The PDK used here is ASAP7 with modified .lib files: the timing, capacitance and power values were changed, while the .lef, .gds and wire RC files are unchanged. All results below are for the modified .lib, and differ from what the original PDK gives.

--- config.mk ---
export PLATFORM = asap7
export DESIGN_NAME = flash_read_seq
export DESIGN_NICKNAME = d
export VERILOG_FILES = /design/src/rtl/flash_read_seq.sv
export SDC_FILE = /design/constraint.sdc
export NUM_CORES = 1
export LEC_CHECK = 0
export BC_NLDM_LIB_FILES = /design/modified/asap7sc7p5t_AO_RVT_FF_nldm_211120.lib /design/modified/asap7sc7p5t_INVBUF_RVT_FF_nldm_220122.lib /design/modified/asap7sc7p5t_OA_RVT_FF_nldm_211120.lib /design/modified/asap7sc7p5t_SIMPLE_RVT_FF_nldm_211120.lib /design/modified/asap7sc7p5t_SEQ_RVT_FF_nldm_220123.lib
export BUFFER_PORTS_ARGS = -buffer_cell BUFx3_ASAP7_75t_R
export CAP_MARGIN = 5
export CORE_ASPECT_RATIO = 1.2
export CORE_MARGIN = 1
export CORE_UTILIZATION = 49
export CORNER = BC
export CTS_CLUSTER_DIAMETER = 25
export DETAILED_ROUTE_END_ITERATION = 10
export PLACE_DENSITY = 0.87
export RECOVER_POWER = 25
export SYNTH_ARGS = -nofsm -noshare
export SYNTH_HDL_FRONTEND = slang
export SYNTH_SLANG_ARGS = --single-unit
--- constraint.sdc ---
# times in ps, capacitances in fF
create_clock -name CLK_50MHZ -period 200 [get_ports CLK_50MHZ]
set_clock_uncertainty 20 [all_clocks]
set_input_delay 30 -clock CLK_50MHZ [delete_from_list [all_inputs] [get_ports CLK_50MHZ]]
set_output_delay 30 -clock CLK_50MHZ [all_outputs]
set_load 1 [all_outputs]
--- src/rtl/flash_read_seq.sv ---
// Parallel-flash burst read sequencer: SETUP / WAIT / RECOVER per byte, paced by a shared access-delay timer.
// Optional WAIT watchdog enabled by defining FLASH_RD_TIMEOUT_EN (sets sticky err and aborts the burst).
module flash_read_seq #(
   parameter int ADDR_W  = 24,
   parameter int TIMEOUT = 255
) (
   input  logic              CLK_50MHZ,
   input  logic              RST,
   input  logic              req,
   input  logic [ADDR_W-1:0] addr,
   input  logic [3:0]        len,
   output logic              busy,
   output logic              valid,
   output logic [7:0]        rd_data,
   output logic              done,
   output logic              err,
   output logic [ADDR_W-1:0] SF_A,
   input  logic [7:0]        SF_D,
   output logic              SF_CE0,
   output logic              SF_OE,
   output logic              SF_WE,
   output logic              tmr_start,
   input  logic              tmr_done
);

   typedef enum logic [1:0] {IDLE, SETUP, WAIT, RECOVER} state_t;

   state_t     state;
   logic [3:0] remaining;
   logic       abort;

   // Read-only sequencer: the write strobe is never asserted.
   assign SF_WE = 1'b1;

`ifdef FLASH_RD_TIMEOUT_EN
   localparam int TCNT_W = (TIMEOUT < 2) ? 1 : $clog2(TIMEOUT);
   logic [TCNT_W-1:0] tcnt;
`else
   assign abort = 1'b0;
   assign err   = 1'b0;
`endif

   // SF_A doubles as the burst address register, so it is stable through SETUP and WAIT by construction.
   always_ff @(posedge CLK_50MHZ or posedge RST) begin
      if (RST) begin
         state     <= IDLE;
         remaining <= 4'd0;
         busy      <= 1'b0;
         valid     <= 1'b0;
         done      <= 1'b0;
         rd_data   <= 8'd0;
         SF_A      <= '0;
         SF_CE0    <= 1'b1;
         SF_OE     <= 1'b1;
         tmr_start <= 1'b0;
`ifdef FLASH_RD_TIMEOUT_EN
         tcnt      <= '0;
         abort     <= 1'b0;
         err       <= 1'b0;
`endif
      end else begin
         valid <= 1'b0;
         done  <= 1'b0;
         case (state)
            IDLE: begin
               // A request overlapping the done pulse must still be present next cycle.
               if (req && !done) begin
                  SF_A      <= addr;
                  remaining <= len;
                  busy      <= 1'b1;
                  SF_CE0    <= 1'b0;
                  SF_OE     <= 1'b0;
                  state     <= SETUP;
               end
            end
            SETUP: begin
               tmr_start <= 1'b1;
`ifdef FLASH_RD_TIMEOUT_EN
               tcnt      <= '0;
`endif
               state     <= WAIT;
            end
            WAIT: begin
               if (tmr_done) begin
                  rd_data   <= SF_D;
                  valid     <= 1'b1;
                  tmr_start <= 1'b0;
                  SF_CE0    <= 1'b1;
                  SF_OE     <= 1'b1;
                  state     <= RECOVER;
               end
`ifdef FLASH_RD_TIMEOUT_EN
               else if (tcnt == TCNT_W'(TIMEOUT - 1)) begin
                  err       <= 1'b1;
                  abort     <= 1'b1;
                  tmr_start <= 1'b0;
                  SF_CE0    <= 1'b1;
                  SF_OE     <= 1'b1;
                  state     <= RECOVER;
               end else begin
                  tcnt <= tcnt + TCNT_W'(1);
               end
`endif
            end
            RECOVER: begin
               if (remaining != 4'd0 && !abort) begin
                  remaining <= remaining - 4'd1;
                  SF_A      <= SF_A + ADDR_W'(1);
                  SF_CE0    <= 1'b0;
                  SF_OE     <= 1'b0;
                  state     <= SETUP;
               end else begin
                  done  <= 1'b1;
                  busy  <= 1'b0;
`ifdef FLASH_RD_TIMEOUT_EN
                  abort <= 1'b0;
`endif
                  state <= IDLE;
               end
            end
            default: state <= IDLE;
         endcase
      end
   end

endmodule

--- asap7_excerpts/config.mk ---
# From asap7/config.mk (excerpt)
# The design's config.mk overrides what is set with ?=.
export DONT_USE_CELLS          = *x1p*_ASAP7* *xp*_ASAP7*
export DONT_USE_CELLS          += SDF* ICG*
export IO_PLACER_H             ?= M4
export IO_PLACER_V             ?= M5
export MIN_ROUTING_LAYER       ?= M2
export MIN_CLK_ROUTING_LAYER   ?= M4
export MAX_ROUTING_LAYER       ?= M7
--- asap7_excerpts/tech.lef ---
# From asap7/lef/asap7_tech_1x_201209.lef (excerpt)
LAYER M2
  TYPE ROUTING ;
  DIRECTION HORIZONTAL ;
  WIDTH 0.018 ;
  PITCH 0.045 0.036 ;
END M2
LAYER M3
  TYPE ROUTING ;
  DIRECTION VERTICAL ;
  PITCH 0.036 ;
  WIDTH 0.018 ;
END M3
LAYER M4
  TYPE ROUTING ;
  DIRECTION HORIZONTAL ;
  PITCH 0.048 ;
  WIDTH 0.024 ;
END M4
LAYER M5
  TYPE ROUTING ;
  DIRECTION VERTICAL ;
  PITCH 0.048 ;
  WIDTH 0.024 ;
END M5
LAYER M6
  TYPE ROUTING ;
  DIRECTION HORIZONTAL ;
  PITCH 0.064 ;
  WIDTH 0.032 ;
END M6
LAYER M7
  TYPE ROUTING ;
  DIRECTION VERTICAL ;
  PITCH 0.064 ;
  WIDTH 0.032 ;
  TYPE ROUTING ;
  DIRECTION VERTICAL ;
END M7
# From asap7/lef/asap7sc7p5t_28_R_1x_220121a.lef (excerpt)
SITE asap7sc7p5t
  CLASS CORE ;
  SIZE 0.054 BY 0.270 ;
END asap7sc7p5t
--- asap7_excerpts/setRC.tcl ---
# From asap7/setRC.tcl (excerpt)
# Resistance in kohm and capacitance in fF, per um of wire. Final timing uses extracted values instead.
set_layer_rc -layer M2 -resistance 4.62311E-02 -capacitance 1.84542E-01
set_layer_rc -layer M3 -resistance 3.63251E-02 -capacitance 1.53955E-01
set_layer_rc -layer M4 -resistance 2.03083E-02 -capacitance 1.89434E-01
set_layer_rc -layer M5 -resistance 1.93005E-02 -capacitance 1.71593E-01
set_layer_rc -layer M6 -resistance 1.18619E-02 -capacitance 1.76146E-01
set_layer_rc -layer M7 -resistance 1.25311E-02 -capacitance 1.47030E-01
set_wire_rc -signal -resistance 3.23151E-02 -capacitance 1.73323E-01
set_wire_rc -clock -resistance 5.13971E-02 -capacitance 1.44549E-01
--- asap7_excerpts/modified/cells.lib ---
/* modified .lib (not the original values) */
/* Excerpt of the modified library that the flow read. It holds, for a selection of cell families,
   the type with the most instances after synthesis of run 1. It also covers part of the worst setup
   path after layout of run 1. Some of that path's arcs have their delay table, with only the index
   points near the path's slews and loads. Of an arc's conditions, only those that set its delay on
   the path are kept. Further tables are examples, with their first few index points only. Units and
   nominal conditions, the same in each file, are given once. Everything else is left out. */
/* /design/modified/asap7sc7p5t_AO_RVT_FF_nldm_211120.lib (modified) */
library (asap7sc7p5t_AO_RVT_FF_nldm_211120) {
  delay_model : table_lookup;
  capacitive_load_unit (1,ff);
  leakage_power_unit : "1pW";
  time_unit : "1ps";
  voltage_unit : "1V";
  input_threshold_pct_fall : 50;
  input_threshold_pct_rise : 50;
  nom_voltage : 0.77;
  output_threshold_pct_fall : 50;
  output_threshold_pct_rise : 50;
  slew_lower_threshold_pct_fall : 10;
  slew_lower_threshold_pct_rise : 10;
  slew_upper_threshold_pct_fall : 90;
  slew_upper_threshold_pct_rise : 90;
  lu_table_template (delay_template_7x7_x1) {
    variable_1 : input_net_transition;
    variable_2 : total_output_net_capacitance;
  }
  power_lut_template (power_template_7x7_x1) {
    variable_1 : input_transition_time;
    variable_2 : total_output_net_capacitance;
  }
  cell (AO21x1_ASAP7_75t_R) {
    area : 0.08748;
    leakage_power () {
      value : 148.447;
    }
    pin (Y) {
      direction : output;
      function : "(A1 * A2) + (B)";
      internal_power () {
        related_pin : "B";
        when : "(!A1 * !A2)";
        rise_power (power_template_7x7_x1) {
          index_1 ("5, 10, 20");
          index_2 ("0.72, 1.44");
          values ( \
            "0.0859485, 0.0899919", \
            "0.0818216, 0.0851488", \
            "0.0794052, 0.0824212" \
          );
        }
      }
    }
    pin (A1) {
      direction : input;
      capacitance : 0.601408;
      rise_capacitance : 0.601408;
      fall_capacitance : 0.593249;
    }
    pin (A2) {
      direction : input;
      capacitance : 0.615148;
      rise_capacitance : 0.615148;
      fall_capacitance : 0.614981;
    }
    pin (B) {
      direction : input;
      capacitance : 0.615429;
      rise_capacitance : 0.608013;
      fall_capacitance : 0.615429;
    }
  }
  cell (AOI22x1_ASAP7_75t_R) {
    area : 0.1458;
    pin (Y) {
      direction : output;
      function : "(!A1 * !B1) + (!A1 * !B2) + (!A2 * !B1) + (!A2 * !B2)";
      timing () {
        related_pin : "B1";
        timing_sense : negative_unate;
        timing_type : combinational;
        when : "(!A1 * A2 * B2)";
        cell_rise (delay_template_7x7_x1) {
          index_1 ("5, 10, 20");
          index_2 ("0.72, 1.44");
          values ( \
            "6.63305, 7.95328", \
            "7.50988, 8.83375", \
            "9.00514, 10.4686" \
          );
        }
      }
    }
    pin (A1) {
      direction : input;
      capacitance : 1.16294;
      rise_capacitance : 1.16294;
      fall_capacitance : 1.14646;
    }
    pin (A2) {
      direction : input;
      capacitance : 1.29491;
      rise_capacitance : 1.29491;
      fall_capacitance : 1.29449;
    }
    pin (B1) {
      direction : input;
      capacitance : 1.07009;
      rise_capacitance : 1.06939;
      fall_capacitance : 1.07009;
    }
    pin (B2) {
      direction : input;
      capacitance : 1.2111;
      rise_capacitance : 1.19693;
      fall_capacitance : 1.2111;
    }
  }
}
/* /design/modified/asap7sc7p5t_INVBUF_RVT_FF_nldm_220122.lib (modified) */
library (asap7sc7p5t_INVBUF_RVT_FF_nldm_211120) {
  lu_table_template (delay_template_7x7_x1) {
    variable_1 : input_net_transition;
    variable_2 : total_output_net_capacitance;
  }
  cell (BUFx2_ASAP7_75t_R) {
    area : 0.0729;
    leakage_power () {
      value : 152.213;
    }
    pin (Y) {
      direction : output;
      function : "A";
    }
    pin (A) {
      direction : input;
      capacitance : 0.611665;
      rise_capacitance : 0.611665;
      fall_capacitance : 0.611308;
    }
  }
  cell (BUFx6f_ASAP7_75t_R) {
    area : 0.1458;
    pin (Y) {
      direction : output;
      function : "A";
      timing () {
        related_pin : "A";
        timing_sense : positive_unate;
        timing_type : combinational;
        cell_fall (delay_template_7x7_x1) {
          index_1 ("10, 20");
          index_2 ("2.88, 5.76");
          values ( \
            "14.4343, 16.1828", \
            "17.7558, 19.5315" \
          );
        }
      }
    }
    pin (A) {
      direction : input;
      capacitance : 1.41315;
      rise_capacitance : 1.41315;
      fall_capacitance : 1.4094;
    }
  }
  cell (INVx1_ASAP7_75t_R) {
    area : 0.04374;
    leakage_power () {
      value : 45.3365;
    }
    pin (Y) {
      direction : output;
      function : "!A";
      timing () {
        related_pin : "A";
        timing_sense : negative_unate;
        timing_type : combinational;
        cell_rise (delay_template_7x7_x1) {
          index_1 ("5, 10, 20");
          index_2 ("0.72, 1.44");
          values ( \
            "5.86879, 8.10032", \
            "7.5389, 10.0005", \
            "9.90243, 13.1722" \
          );
        }
      }
    }
    pin (A) {
      direction : input;
      capacitance : 0.64953;
      rise_capacitance : 0.649494;
      fall_capacitance : 0.64953;
    }
  }
}
/* /design/modified/asap7sc7p5t_OA_RVT_FF_nldm_211120.lib (modified) */
library (asap7sc7p5t_OA_RVT_FF_nldm_211120) {
  lu_table_template (delay_template_7x7_x1) {
    variable_1 : input_net_transition;
    variable_2 : total_output_net_capacitance;
  }
  power_lut_template (power_template_7x7_x1) {
    variable_1 : input_transition_time;
    variable_2 : total_output_net_capacitance;
  }
  cell (OA21x2_ASAP7_75t_R) {
    area : 0.10206;
    leakage_power () {
      value : 120.761;
    }
    pin (Y) {
      direction : output;
      function : "(A1 * B) + (A2 * B)";
      timing () {
        related_pin : "A1";
        timing_sense : positive_unate;
        timing_type : combinational;
        cell_rise (delay_template_7x7_x1) {
          index_1 ("5, 10");
          index_2 ("1.44, 2.88, 5.76");
          values ( \
            "13.8865, 16.1333, 19.9819", \
            "15.184, 17.4314, 21.277" \
          );
        }
      }
      internal_power () {
        related_pin : "B";
        when : "(!A1 * A2)";
        rise_power (power_template_7x7_x1) {
          index_1 ("5, 10, 20");
          index_2 ("1.44, 2.88");
          values ( \
            "0.130449, 0.136486", \
            "0.126904, 0.132541", \
            "0.124047, 0.12808" \
          );
        }
      }
    }
    pin (A1) {
      direction : input;
      capacitance : 0.618357;
      rise_capacitance : 0.61012;
      fall_capacitance : 0.618357;
    }
    pin (A2) {
      direction : input;
      capacitance : 0.64849;
      rise_capacitance : 0.64849;
      fall_capacitance : 0.648421;
    }
    pin (B) {
      direction : input;
      capacitance : 0.636321;
      rise_capacitance : 0.636321;
      fall_capacitance : 0.629252;
    }
  }
}
/* /design/modified/asap7sc7p5t_SIMPLE_RVT_FF_nldm_211120.lib (modified) */
library (asap7sc7p5t_SIMPLE_RVT_FF_nldm_250407) {
  lu_table_template (delay_template_7x7) {
    variable_1 : input_net_transition;
    variable_2 : total_output_net_capacitance;
  }
  cell (AND3x1_ASAP7_75t_R) {
    area : 0.08748;
    cell_leakage_power : 80.6029;
    leakage_power () {
      value : 80.6029;
    }
    pin (Y) {
      direction : output;
      function : "(A * B * C)";
      timing () {
        related_pin : "A";
        timing_sense : positive_unate;
        timing_type : combinational;
        cell_rise (delay_template_7x7) {
          index_1 ("5, 10");
          index_2 ("0.72, 1.44, 2.88");
          values ( \
            "11.3844, 13.2347, 16.3941", \
            "12.292, 14.132, 17.2865" \
          );
        }
      }
    }
    pin (A) {
      direction : input;
      capacitance : 0.705588;
      rise_capacitance : 0.704616;
      fall_capacitance : 0.705588;
    }
    pin (B) {
      direction : input;
      capacitance : 0.661443;
      rise_capacitance : 0.661443;
      fall_capacitance : 0.649378;
    }
    pin (C) {
      direction : input;
      capacitance : 0.69705;
      rise_capacitance : 0.69705;
      fall_capacitance : 0.684156;
    }
  }
  cell (NAND2x1_ASAP7_75t_R) {
    area : 0.08748;
    cell_leakage_power : 75.2135;
    leakage_power () {
      value : 75.2135;
    }
    pin (Y) {
      direction : output;
      function : "(!A) + (!B)";
      timing () {
        related_pin : "A";
        timing_sense : negative_unate;
        timing_type : combinational;
        cell_rise (delay_template_7x7) {
          index_1 ("5, 10, 20");
          index_2 ("0.72, 1.44, 2.88");
          values ( \
            "8.68553, 10.9281, 15.2872", \
            "10.5213, 12.7772, 17.166", \
            "13.7696, 16.4538, 21.0157" \
          );
        }
      }
    }
    pin (A) {
      direction : input;
      capacitance : 1.13293;
      rise_capacitance : 1.13293;
      fall_capacitance : 1.09758;
    }
    pin (B) {
      direction : input;
      capacitance : 1.13458;
      rise_capacitance : 1.13289;
      fall_capacitance : 1.13458;
    }
  }
  cell (NOR2x1_ASAP7_75t_R) {
    area : 0.08748;
    cell_leakage_power : 59.176;
    leakage_power () {
      value : 59.176;
    }
    pin (Y) {
      direction : output;
      function : "(!A * !B)";
      timing () {
        related_pin : "A";
        timing_sense : negative_unate;
        timing_type : combinational;
        cell_rise (delay_template_7x7) {
          index_1 ("5, 10, 20");
          index_2 ("0.72, 1.44");
          values ( \
            "7.34494, 9.38989", \
            "8.66425, 10.7745", \
            "10.3639, 12.8799" \
          );
        }
      }
    }
    pin (A) {
      direction : input;
      capacitance : 1.19838;
      rise_capacitance : 1.15803;
      fall_capacitance : 1.19838;
    }
    pin (B) {
      direction : input;
      capacitance : 1.21461;
      rise_capacitance : 1.21461;
      fall_capacitance : 1.21245;
    }
  }
  cell (OR2x2_ASAP7_75t_R) {
    area : 0.08748;
    cell_leakage_power : 195.442;
    leakage_power () {
      value : 195.442;
    }
    pin (Y) {
      direction : output;
      function : "(A) + (B)";
    }
    pin (A) {
      direction : input;
      capacitance : 0.614307;
      rise_capacitance : 0.600817;
      fall_capacitance : 0.614307;
    }
    pin (B) {
      direction : input;
      capacitance : 0.612085;
      rise_capacitance : 0.612085;
      fall_capacitance : 0.611474;
    }
  }
  cell (OR3x2_ASAP7_75t_R) {
    area : 0.10206;
    pin (Y) {
      direction : output;
      function : "(A) + (B) + (C)";
      timing () {
        related_pin : "A";
        timing_sense : positive_unate;
        timing_type : combinational;
        cell_fall (delay_template_7x7) {
          index_1 ("5, 10");
          index_2 ("5.76, 11.52");
          values ( \
            "25.2196, 31.8035", \
            "26.2255, 32.8092" \
          );
        }
      }
    }
    pin (A) {
      direction : input;
      capacitance : 0.700391;
      rise_capacitance : 0.700391;
      fall_capacitance : 0.699284;
    }
    pin (B) {
      direction : input;
      capacitance : 0.656053;
      rise_capacitance : 0.643382;
      fall_capacitance : 0.656053;
    }
    pin (C) {
      direction : input;
      capacitance : 0.688447;
      rise_capacitance : 0.674494;
      fall_capacitance : 0.688447;
    }
  }
  cell (TIEHIx1_ASAP7_75t_R) {
    area : 0.04374;
    cell_leakage_power : 0.856198;
    leakage_power () {
      value : 0.856198;
    }
    pin (H) {
      direction : output;
      function : "1";
    }
  }
  cell (XOR2x2_ASAP7_75t_R) {
    area : 0.16038;
    cell_leakage_power : 201.882;
    leakage_power () {
      value : 201.882;
    }
    pin (Y) {
      direction : output;
      function : "(A * !B) + (!A * B)";
      timing () {
        related_pin : "A";
        timing_sense : non_unate;
        timing_type : combinational;
        cell_rise (delay_template_7x7) {
          index_1 ("5, 10");
          index_2 ("1.44, 2.88, 5.76");
          values ( \
            "26.5221, 29.4904, 34.5433", \
            "28.2068, 31.1799, 36.2318" \
          );
        }
      }
    }
    pin (A) {
      direction : input;
      capacitance : 1.12528;
      rise_capacitance : 1.03815;
      fall_capacitance : 1.12528;
    }
    pin (B) {
      direction : input;
      capacitance : 1.22237;
      rise_capacitance : 1.22237;
      fall_capacitance : 1.21498;
    }
  }
}
/* /design/modified/asap7sc7p5t_SEQ_RVT_FF_nldm_220123.lib (modified) */
library (asap7sc7p5t_SEQ_RVT_FF_nldm_220123) {
  lu_table_template (delay_template_7x7) {
    variable_1 : input_net_transition;
    variable_2 : total_output_net_capacitance;
  }
  power_lut_template (passive_power_template_7x1) {
    variable_1 : input_transition_time;
  }
  cell (DFFASRHQNx1_ASAP7_75t_R) {
    area : 0.37908;
    leakage_power () {
      value : 217.365;
    }
    pin (QN) {
      direction : output;
      function : "IQN";
      timing () {
        related_pin : "CLK";
        timing_sense : non_unate;
        timing_type : rising_edge;
        cell_fall (delay_template_7x7) {
          index_1 ("20, 40");
          index_2 ("1.44, 2.88, 5.76");
          values ( \
            "52.3855, 59.7859, 71.0541", \
            "57.2372, 64.6269, 75.9042" \
          );
        }
      }
    }
    pin (CLK) {
      direction : input;
      capacitance : 0.568562;
      rise_capacitance : 0.568562;
      fall_capacitance : 0.568343;
      internal_power () {
        when : "(!D * !RESETN * !SETN * !QN)";
        rise_power (passive_power_template_7x1) {
          index_1 ("5, 10, 20");
          values ( \
            "0.27429, 0.270321, 0.266477" \
          );
        }
      }
    }
    pin (D) {
      direction : input;
      capacitance : 0.704475;
      rise_capacitance : 0.704475;
      fall_capacitance : 0.701177;
    }
    pin (RESETN) {
      direction : input;
      capacitance : 0.907287;
      rise_capacitance : 0.907287;
      fall_capacitance : 0.904342;
    }
    pin (SETN) {
      direction : input;
      capacitance : 1.31584;
      rise_capacitance : 1.31318;
      fall_capacitance : 1.31584;
    }
    ff (IQN,IQNN) {
      clear : "!SETN";
      clocked_on : "CLK";
      next_state : "!D";
      preset : "!RESETN";
    }
  }
}
# results with the modified .lib
# --- Cells and area after synthesis of run 1, for the excerpt's cell types ---
synth_cells_by_type:
  columns: ["cell_type", "count", "total_area_um2"]
  rows:
  - ["INVx1", 44, 1.925]
  - ["DFFASRHQNx1", 43, 16.300]
  - ["AO21x1", 28, 2.449]
  - ["OA21x2", 25, 2.552]
  - ["OR2x2", 17, 1.487]
  - ["AOI22x1", 15, 2.187]
  - ["BUFx2", 13, 0.948]
  - ["AND3x1", 4, 0.350]
  - ["NOR2x1", 4, 0.350]
  - ["OR3x2", 3, 0.306]
  - ["NAND2x1", 3, 0.262]
  - ["XOR2x2", 1, 0.160]
  - ["BUFx6f", 1, 0.146]
  - ["TIEHIx1", 1, 0.044]
  - ["other types (20)", 73, 8.048]
  - ["all cells", 275, 37.514]

# --- Worst setup path after layout of run 1, arc by arc ---
# With extracted wires. A load is pins plus wire; the timer also models wire resistance, so a delay can differ from the table's value at that load.
layout_launch:
  path_kind: "reg2reg"
  launch_clk_at_ps: 47.3
layout_path_arcs:
  columns: ["cell_type", "pins", "edge_in_out", "wire_delay_in_ps", "in_slew_ps", "fanout", "output_load_fF", "arc_delay_ps", "out_arrival_ps"]
  rows:
  - ["DFFASRHQNx1", "CLK->QN", "rise->fall", 0.0, 38.7, 2, 2.15, 60.4, 107.7]
  - ["OR5x2", "D->Y", "fall->fall", 0.3, 27.6, 3, 3.64, 38.8, 146.8]
  - ["BUFx6f", "A->Y", "fall->fall", 0.5, 17.3, 5, 4.20, 17.6, 164.9]
  - ["OR3x2", "A->Y", "fall->fall", 0.2, 8.0, 7, 6.24, 26.2, 191.2]
  - ["OR4x1", "A->Y", "fall->fall", 0.4, 19.0, 1, 0.88, 21.4, 213.1]
  - ["AO21x1", "A2->Y", "fall->fall", 0.1, 8.8, 1, 1.13, 11.2, 224.4]
  - ["AOI22x1", "B1->Y", "fall->rise", 0.1, 6.7, 1, 0.96, 7.4, 231.8]
layout_capture:
  t_arrival_ps: 231.9
  required_ps: 212.1
  slack_ps: -19.8

# results with the modified .lib
==> results of run 1 <==
-- routing by layer --
layer  routed length, um  share of wire (%)
M7                     0                  0
M6                     0                  0
M5                    41                3.6
M4                   142                 13
M3                   632                 56
M2                   317                 28
-- cells in the final DEF (no fill, tap or decap), types with 4 or more instances in the layout --
cell type    count
INVx1           31
BUFx3          131
OR4x2            5
AND3x1           4
INVx2           10
AOI22x1         15
OR3x2            4
OR2x2           16
OR3x1           16
TIEHIx1         44
OAI22x1          7
BUFx2          102
OAI21x1         18
OA21x2          25
BUFx6f          12
AO21x1          28
DFFASRHQNx1     43
-- final timing paths --
path | from | to | depth (start not counted)
worst max register to register | SF_A[2] | SF_A[14] | 6
worst min register to register | busy | busy | 1
worst min-delay path | addr[1] | SF_A[1] | 5
max in group asynchronous | RST | busy | 7
min in group asynchronous | RST | SF_OE | 6
worst max-delay path | SF_A[2] | SF_A[14] | 6
-- cells by family after synthesis --
logic type / share of synthesized area, %
AO/OA/AOI/OAI: 30.1
XOR/XNOR: 0.428
buffers and inverters: 9.76
flip-flops: 43.5
other: 0.233
AND/OR/NAND/NOR: 16.1
-- worst min-delay path: cells and delay by family --
| family | cells | cell delay [ps] |
|---|---|---|
| buffers and inverters | 3 | 37 |
| AO/OA/AOI/OAI | 2 | 19 |
-- repair_timing --
item                                    in CTS  in global routing
hold buffers                                94                  0
setup buffers                               13                 17
resized for setup                            9                 29
gates cloned                                 1                  3
pin swaps                                   18                 11
endpoints found under the setup margin      29                 47
endpoints found under the hold margin       59                  0
-- sequential cells by signal (all words and copies together) (netlist names) --
name and cells:
SF_A 24, SF_OE 1, busy 1, done 1, rd_data 8, remaining 4, state 2, tmr_start 1
valid 1
-- per-stage QoR --
step / cell area (um2) / hold WS (ps) / TNS [ps] / instances
4_1_cts: 60.2 / 0.651 / -110 / 601
3_3_place_gp: 50.8 / 21.4 / -178 / 485
5_1_grt: 62.6 / 1.09 / -334 / 620
2_1_floorplan: 39.7 / 8.54 / -156 / 318
6_report: 62.6 / 2.13 / -234 / 620
3_5_place_dp: 50.8 / 22.0 / -207 / 485
-- where the power goes --
| group | internal [uW] | switching, uW |
|---|---|---|
| sequential | 464 | 99.6 |
| combinational | 589 | 868 |
| clock | 61.8 | 132 |
| total | 1110 | 1100 |
-- layout make-up --
class / count / area [um2] / area share (%)
clock buffers: 7 / 0.919 / 1.47
clock inverters: 1 / 0.117 / 0.186
well taps: 70 / 2.04 / 3.26
tie cells: 45 / 1.97 / 3.15
repair buffers: 244 / 21.0 / 33.6
inverters: 44 / 2.16 / 3.45
multi-input cells: 166 / 18.1 / 28.8
flip-flops and latches: 43 / 16.3 / 26.0
==> run_results.csv, run 1 <==
group,metric,value,unit
run_status,status,"finished, violations left",
run_status,violations,"setup timing",
synth,dominantRegCellSynth,"DFFASRHQNx1",
synth,netlist_area,37.5,um2
clocking,cts_tree,"built",
critical_path,cp.required,212,ps
timing,setup_violations,27,
timing,slew_viol_final,0,
clocking,cts_root_buf,"BUFx2",
critical_path,path_cells,"OR5x2 -> BUFx6f -> OR3x2 -> OR4x1 -> AO21x1 -> AOI22x1",
global_route,grt_pass1_wl,1650,um
floorplan,die-area,116,um2
critical_path,critPathBufInv,1,
floorplan,core_area,75.0,um2
synth,yosys_warnings,1,
synth,yosys.area.top_type,"DFFASRHQNx1",
critical_path,cpPeakStageDelay,60,ps
routing,drc,0,
clocking,path_clk_slew,39,ps
layout,drive_above_1_share,60.4,%
critical_path,worstSetupPathType,"flip-flop to flip-flop",
power,power_leakage,0.0566,uW
global_route,m2_usage,21.8,%
synth,ys_types,34,
global_route,grt_use_m4,3.12,%
critical_path,ff2ff_setup_slack,-20,ps
synth,synth-async-reset-ratio,100,%
timing,worst_slew_pin_slew,65.9,ps
layout,finish.utilization,83.4,%
global_route,grt_max_degree,18,
clocking,ctsHtreeMaxLevel,2,
critical_path,cp_slowest_cell,"DFFASRHQNx1",
critical_path,cp_max_fo,7,
timing,fin_crit_sh,110,%
routing,firstDrtPassIters,4,
synth,yosys.area.top_type_share,43.5,%
placement,dp_hpwl,645,um
timing,fin_ws,-19.8,ps
critical_path,cp.arrival,232,ps
power,power.density,35400,nW/um2
critical_path,path_delay_family,"simple AND/OR/NAND/NOR gates",
floorplan,die_h,11.6,um
timing,fmax,4550,MHz
routing,via_per_inst,6.36,
floorplan,row_count,35,
floorplan,die_x,9.99,um
global_route,grt_pass1_vias,3637,
clocking,insertion_delay,48,ps
layout,diodes,0,
routing,routedWlPerCell,1.83,um
synth,ys_ff_latch,43,
placement,gp_congestion,0.588,
routing,drt_iter0_drc,33,
routing,vias,3943,
synth,synth_seq_area_share,43.5,%
timing,relSlewSlack,79.4,%
layout,areaGrowthSynthToFinish,66.8,%
synth,ys_top_cells_by_count,"INVx1, DFFASRHQNx1, AO21x1",
critical_path,cp-start-kind,"flip-flop",
synth,syn_inst,275,
worst_hold_path,min_path_type,"primary input to flip-flop",
timing,hold_viol,0,
global_route,top_usage_layer,"M3",
placement,portBuffers,77,
power,design_power_total,2210,uW
clocking,clockBufferDepth,2,
timing,grt_setup_unrepaired,"true",
placement,pre_cts_ws,-30.4,ps
clocking,numCtsBuffers,5,
routing,antenna_left,0,
floorplan,io-pin-count,80,
floorplan,initial_utilization,50.0,%
clocking,cts_sinks,43,
global_route,globalRouteTotalUtil,11.0,%
routing,wl,1130,um
timing,min_period,220,ps
global_route,globalRouteOverflowTotal,0,
global_route,grtUsagem3,25.0,%
layout,nFillCells,277,
synth,synth_most_common_cell,"INVx1",
power,peakVddDrop,10.8,mV
critical_path,cp-end-kind,"flip-flop",
layout,nNetsFinal,589,
synth,netlist_top_cells_area,"DFFASRHQNx1, OA21x2, AO21x1, AOI22x1, OAI21x1",
run,max_cap_violations,0,
synth,syn_avg_cell_area,0.136,um2
Power figures use the tool's default switching activity.
==> run 2: changes to the inputs <==
--- a/constraint.sdc
+++ b/constraint.sdc
@@ -3,4 +3,4 @@
 set_clock_uncertainty 20 [all_clocks]
 set_input_delay 30 -clock CLK_50MHZ [delete_from_list [all_inputs] [get_ports CLK_50MHZ]]
 set_output_delay 30 -clock CLK_50MHZ [all_outputs]
-set_load 1 [all_outputs]
+set_load 2 [all_outputs]
# results with the modified .lib
==> run 2 against run 1 <==
The run still ends with setup timing unresolved. Worst setup slack gained 3.2 ps. First-iteration DRC count grew 52%. Flip-flop and latch count unchanged. Worst hold slack about the same. Final area hardly changed. Critical path depth unchanged. Sequential share of layout area hardly changed. Combinational power grew 3%. Non-clock buffer count shrank 2. Sequential power about the same. Count of clock-buffer cells in the layout unchanged. Largest cell class unchanged.
==> run_results.csv, run 2 (synthesis results as in run 1) <==
group,metric,value,unit
timing,relSlewSlack,79.3,%
critical_path,cp_max_fo,7,
layout,layout_common_cells,"BUFx3, BUFx2, TIEHIx1, DFFASRHQNx1, INVx1",
placement,gp_congestion,0.588,
critical_path,cp.arrival,228,ps
routing,routedWlPerCell,1.78,um
floorplan,die_h,11.6,um
clocking,numCtsBuffers,5,
layout,nFillCells,280,
layout,largest_reg_flops,24,
critical_path,crit-reg2reg-launch,"SF_A[0]",
floorplan,die-area,116,um2
timing,grt_setup_unrepaired,"true",
clocking,cts_sinks,43,
critical_path,worstSetupPathType,"flip-flop to flip-flop",
clocking,ctsHtreeMaxLevel,2,
worst_hold_path,hp-start,"addr[1]",
power,power.density,36100,nW/um2
global_route,globalRouteTotalUtil,10.8,%
routing,drc,0,
critical_path,cp_slowest_cell,"DFFASRHQNx1",
timing,hold_viol,0,
critical_path,cp.required,212,ps
power,peakVddDrop,10.1,mV
clocking,cts_root_buf,"BUFx2",
routing,m2Wirelength,318,um
clocking,clockBufferDepth,2,
run,max_cap_violations,0,
routing,firstDrtPassIters,4,
routing,wl,1100,um
layout,diodes,0,
timing,slew_viol_final,0,
routing,routed.top_layer,"M7",
timing,fin_ws,-16.5,ps
clocking,path_clk_slew,37,ps
global_route,grt_pass1_wl,1640,um
worst_hold_path,min_path_type,"primary input to flip-flop",
timing,worst_slew_pin_slew,66.2,ps
layout,top_register,"SF_A",
critical_path,path_cells,"OR5x2 -> BUFx6f -> OR3x2 -> OR4x1 -> AO21x1 -> AOI22x1",
timing,min_period,217,ps
timing,fin_crit_sh,108,%
routing,vias,3839,
timing,hold_slack,2.17,ps
critical_path,cp-start-kind,"flip-flop",
timing,setup_violations,27,
floorplan,die_x,9.99,um
layout,layout_commonest_cell,"BUFx3",
global_route,globalRouteOverflowTotal,0,
routing,dr_wl_m3,605,um
critical_path,cpPeakStageDelay,58,ps
routing,m4WireLength,133,um
floorplan,core_area,75.0,um2
routing,antenna_left,0,
run_status,violations,"setup timing",
layout,drive_above_1_share,60.6,%
critical_path,cp-end-kind,"flip-flop",
floorplan,row_count,35,
floorplan,initial_utilization,50.0,%
routing,drt_iter0_drc,50,
global_route,grt_max_degree,18,
layout,areaGrowthSynthToFinish,66.9,%
layout,nNetsFinal,587,
critical_path,crit_path_start,"SF_A[0]",
timing,fmax,4620,MHz
placement,dp_hpwl,645,um
power,power_leakage,0.0568,uW
run_status,status,"finished, violations left",
layout,reg.largest.list,"SF_A x24, rd_data x8, remaining x4",
layout,finish.utilization,83.5,%
global_route,grt_pass1_vias,3620,
clocking,insertion_delay,47,ps
clocking,cts_tree,"built",
floorplan,io-pin-count,80,
placement,portBuffers,77,
routing,via_per_inst,6.21,
run 2: changes by cell type in the layout (fill, tap and decap cells not counted):
cell	previous run	this run
BUFx6f	12	15
INVx2	10	12
INVx1	31	29
BUFx3	131	126
run 2: worst max-delay path, delay by kind of cell, from the launching register on:
| family | cells | cell delay, ps |
|---|---|---|
| buf+inv | 1 | 18 |
| simple gates | 3 | 88 |
| flops | 1 | 58 |
| compound gates | 2 | 19 |
run 2: final cells by class:
type / count / area [um2] / area share [%]
repair buffers: 242 / 21.0 / 33.6
multi-input cells: 166 / 18.1 / 28.8
flip-flops and latches: 43 / 16.3 / 26.0
inverters: 44 / 2.19 / 3.49
well taps: 70 / 2.04 / 3.26
tie cells: 45 / 1.97 / 3.14
clock buffers: 7 / 0.919 / 1.47
clock inverters: 1 / 0.117 / 0.186
run 2: per-layer routing:
| layer | track usage (%) | up-vias |
|---|---|---|
| M2 | 21.9 | 2001 |
| M6 | 0 | 2 |
| M3 | 24.4 | 344 |
| M7 | 0 | - |
| M4 | 3.15 | 50 |
| M5 | 2.96 | 2 |
| M1 | - | 1440 |
run 2: worst paths after layout:
path                             to  slack, ps  cells after the start
max reg2reg                SF_A[14]        -17                      6
min reg2reg                    busy         24                      1
max in group asynchronous      busy         86                      7
min                         SF_A[1]          2                      5
max                        SF_A[14]        -17                      6
min in group asynchronous     SF_OE         16                      6
run 2: report_power, final:
| part | internal (uW) | switching (uW) |
|---|---|---|
| Combinational | 592 | 910 |
| Sequential | 464 | 102 |
| Clock | 61.7 | 129 |
| Total | 1120 | 1140 |
run 2: stage by stage:
step	power [uW]	TNS [ps]	std cells	setup slack [ps]	area, um2
6_report	2260	-175	618	-16.5	62.6
3_5_place_dp	1830	-207	485	-30.4	50.8
4_1_cts	2100	-110	601	-14.6	60.3
5_1_grt	2330	-321	618	-20.6	62.6
3_3_place_gp	1800	-178	485	-28.0	50.8
2_1_floorplan	1470	-156	318	-20.5	39.7
run 2: timing repair:
item / CTS / global route
gates resized for setup: 9 / 34
setup buffers: 14 / 15
endpoints found under the hold margin: 59 / 0
endpoints found under the setup margin: 30 / 50
hold buffers: 94 / 0
pin swaps: 18 / 6
gates cloned: 1 / 3
==> run 3: changes to the inputs <==
--- a/config.mk
+++ b/config.mk
@@ -10,11 +10,11 @@
 export CAP_MARGIN = 5
 export CORE_ASPECT_RATIO = 1.2
 export CORE_MARGIN = 1
-export CORE_UTILIZATION = 49
+export CORE_UTILIZATION = 50
 export CORNER = BC
 export CTS_CLUSTER_DIAMETER = 25
 export DETAILED_ROUTE_END_ITERATION = 10
-export PLACE_DENSITY = 0.87
+export PLACE_DENSITY = 0.85
 export RECOVER_POWER = 25
 export SYNTH_ARGS = -nofsm -noshare
 export SYNTH_HDL_FRONTEND = slang
==> constraint.sdc (replaced) <==
# times in ps, capacitances in fF
create_clock -name CLK_50MHZ -period 280 [get_ports CLK_50MHZ]
set_clock_uncertainty 20 [all_clocks]
set_input_delay 42 -clock CLK_50MHZ [delete_from_list [all_inputs] [get_ports CLK_50MHZ]]
set_output_delay 42 -clock CLK_50MHZ [all_outputs]
set_load 2 [all_outputs]
# results with the modified .lib
==> run 3 against run 2 <==
The run now ends clean. Critical endpoint is now SF_A[18]. Non-clock buffer count down 100. Critical path depth fell by 1. Total power is 39% lower. Via count is 18% lower. Worst setup slack better by 51 ps. Final area decreased by 16%. Cell count decreased by 17%. Highest routed layer is now M5. Maximum frequency decreased by 12%.
==> run_results.csv, run 3 (synthesis results as in run 1) <==
group,metric,value,unit
run_status,status,"complete, no violations",
power,p_clk_share,11.1,%
floorplan,die-area,114,um2
worst_hold_path,hp-start,"len[3]",
routing,via_per_inst,6.15,
placement,gp_congestion,0.561,
clocking,clockBufferDepth,2,
clocking,cts_tree,"built",
placement,dp_hpwl,588,um
routing,vias,3167,
layout,stdcell_count,515,
power,p_sw,697,uW
timing,setup_violations,0,
routing,routedWlPerCell,1.61,um
clocking,ctsHtreeMaxLevel,2,
floorplan,die_x,9.91,um
worst_hold_path,min_path_type,"primary input to flip-flop",
timing,relSlewSlack,48.7,%
layout,drive_above_1_share,47.2,%
timing,slew_viol_final,0,
timing,fmax,4070,MHz
critical_path,cp.arrival,273,ps
layout,areaGrowthSynthToFinish,40.7,%
floorplan,die_h,11.5,um
layout,reg.largest.list,"SF_A x24, rd_data x8, remaining x4",
global_route,globalRouteOverflowTotal,0,
routing,firstDrtPassIters,4,
routing,wl,827,um
timing,worst_slew_pin_slew,164,ps
timing,grt_setup_unrepaired,"false",
critical_path,rr_worst_depth,5,
layout,top_register,"SF_A",
power,p_int,682,uW
global_route,grt_pass1_wl,1360,um
worst_hold_path,hold_end,"remaining[3]",
global_route,grt_pass1_vias,3123,
timing,hold_viol,0,
clocking,path_clk_slew,38,ps
power,peakVddDrop,7.59,mV
global_route,grt_max_degree,44,
floorplan,core_area,71.9,um2
floorplan,initial_utilization,52.2,%
critical_path,worstSetupPathType,"flip-flop to flip-flop",
layout,layout_commonest_cell,"BUFx3",
power,design_power_total,1380,uW
clocking,postCtsSetupRepairBufs,0,
clocking,cts_sinks,43,
timing,fin_crit_sh,87.8,%
timing,min_period,246,ps
floorplan,row_count,34,
clocking,numCtsBuffers,5,
power,power_leakage,0.0425,uW
clocking,cts_root_buf,"BUFx2",
critical_path,crit-reg2reg-launch,"SF_A[4]",
routing,drt_iter0_drc,30,
global_route,globalRouteTotalUtil,8.95,%
worst_hold_path,hold_path_depth,3,
critical_path,cp-end-kind,"flip-flop",
critical_path,cp-start-kind,"flip-flop",
routing,antenna_left,0,
routing,drc,0,
power,power.density,26100,nW/um2
critical_path,ff2ff_setup_slack,34,ps
layout,diodes,0,
layout,layout_common_cells,"BUFx3, BUFx2, TIEHIx1, INVx1, DFFASRHQNx1",
placement,place_inst,453,
placement,portBuffers,77,
clocking,insertion_delay,47,ps
timing,setup_tns,0,ps
power,pwr-share-seq,32.2,%
critical_path,cp_max_fo,13,
clocking,post_cts_resized,0,
power,p_comb_share,56.7,%
run,max_cap_violations,0,
layout,largest_reg_flops,24,
critical_path,cp.required,307,ps
floorplan,io-pin-count,80,
layout,nNetsFinal,486,
clocking,hold_buffers,53,
critical_path,reg2reg_to,"SF_A[18]",
power,switching_share,50.5,%
[run 3: cell count changes in the layout (fill, tap and decap cells not counted), sizes merged]
| cell | before | now |
|---|---|---|
| BUF | 249 | 149 |
| OR4 | 8 | 7 |
[run 3: metal layers]
metal / track usage, % / up-vias / routed length [um]
M1: - / 1235 / -
M2: 18.8 / 1658 / 280
M3: 18.6 / 233 / 412
M4: 3.58 / 41 / 97
M5: 2.86 / 0 / 37
M6: 0 / 0 / 0
M7: 0 / - / 0
[run 3: stage by stage]
| step | area (um2) | hold slack, ps | util (%) | worst slack [ps] |
|---|---|---|---|---|
| after floorplan | 39.4 | 20.5 | - | 59.0 |
| after global placement | 47.6 | 23.0 | 66.3 | 41.7 |
| after detailed placement | 47.6 | 22.8 | 66.3 | 38.7 |
| after CTS | 52.8 | 0.776 | 73.5 | 34.8 |
| after global routing | 52.8 | 0.0696 | 73.4 | 26.6 |
| final | 52.8 | 2.74 | 73.4 | 34.3 |
[run 3: layout make-up]
class / count / area (um2)
fill: 380 / 19.1
clock buffer: 7 / 1.24
multi-input combinational: 165 / 17.5
inverter: 44 / 1.92
clock inverter: 1 / 0.0729
tap: 68 / 1.98
sequential: 43 / 16.3
tie: 45 / 1.97
timing repair buffer: 142 / 11.8
[run 3: critical path, cell delays in order (launching register included)]
cell and delay, ps:
DFFASRHQNx1 69, OR5x2 43, OR4x1 46, OR3x2 33
OA22x2 18, OA21x2 14
[run 3: power groups by stage]
stage	logic, uW	clock network, uW	registers (uW)
floorplan	612	0	429
global placement	758	0	446
detailed placement	768	0	450
CTS	782	155	443
global route	822	161	453
finish	782	153	444
[run 3: how the worst max path moves through the flow]
stage              from  endpoint  slack, ps  cells after the start
2_1_floorplan   SF_A[3]  SF_A[23]         59                      6
4_1_cts         SF_A[4]  SF_A[18]         35                      5
3_3_place_gp    SF_A[3]  SF_A[18]         42                      5
3_5_place_dp    SF_A[3]  SF_A[18]         39                      5
5_1_grt        state[0]   SF_A[3]         27                      6
6_report        SF_A[4]  SF_A[18]         34                      5
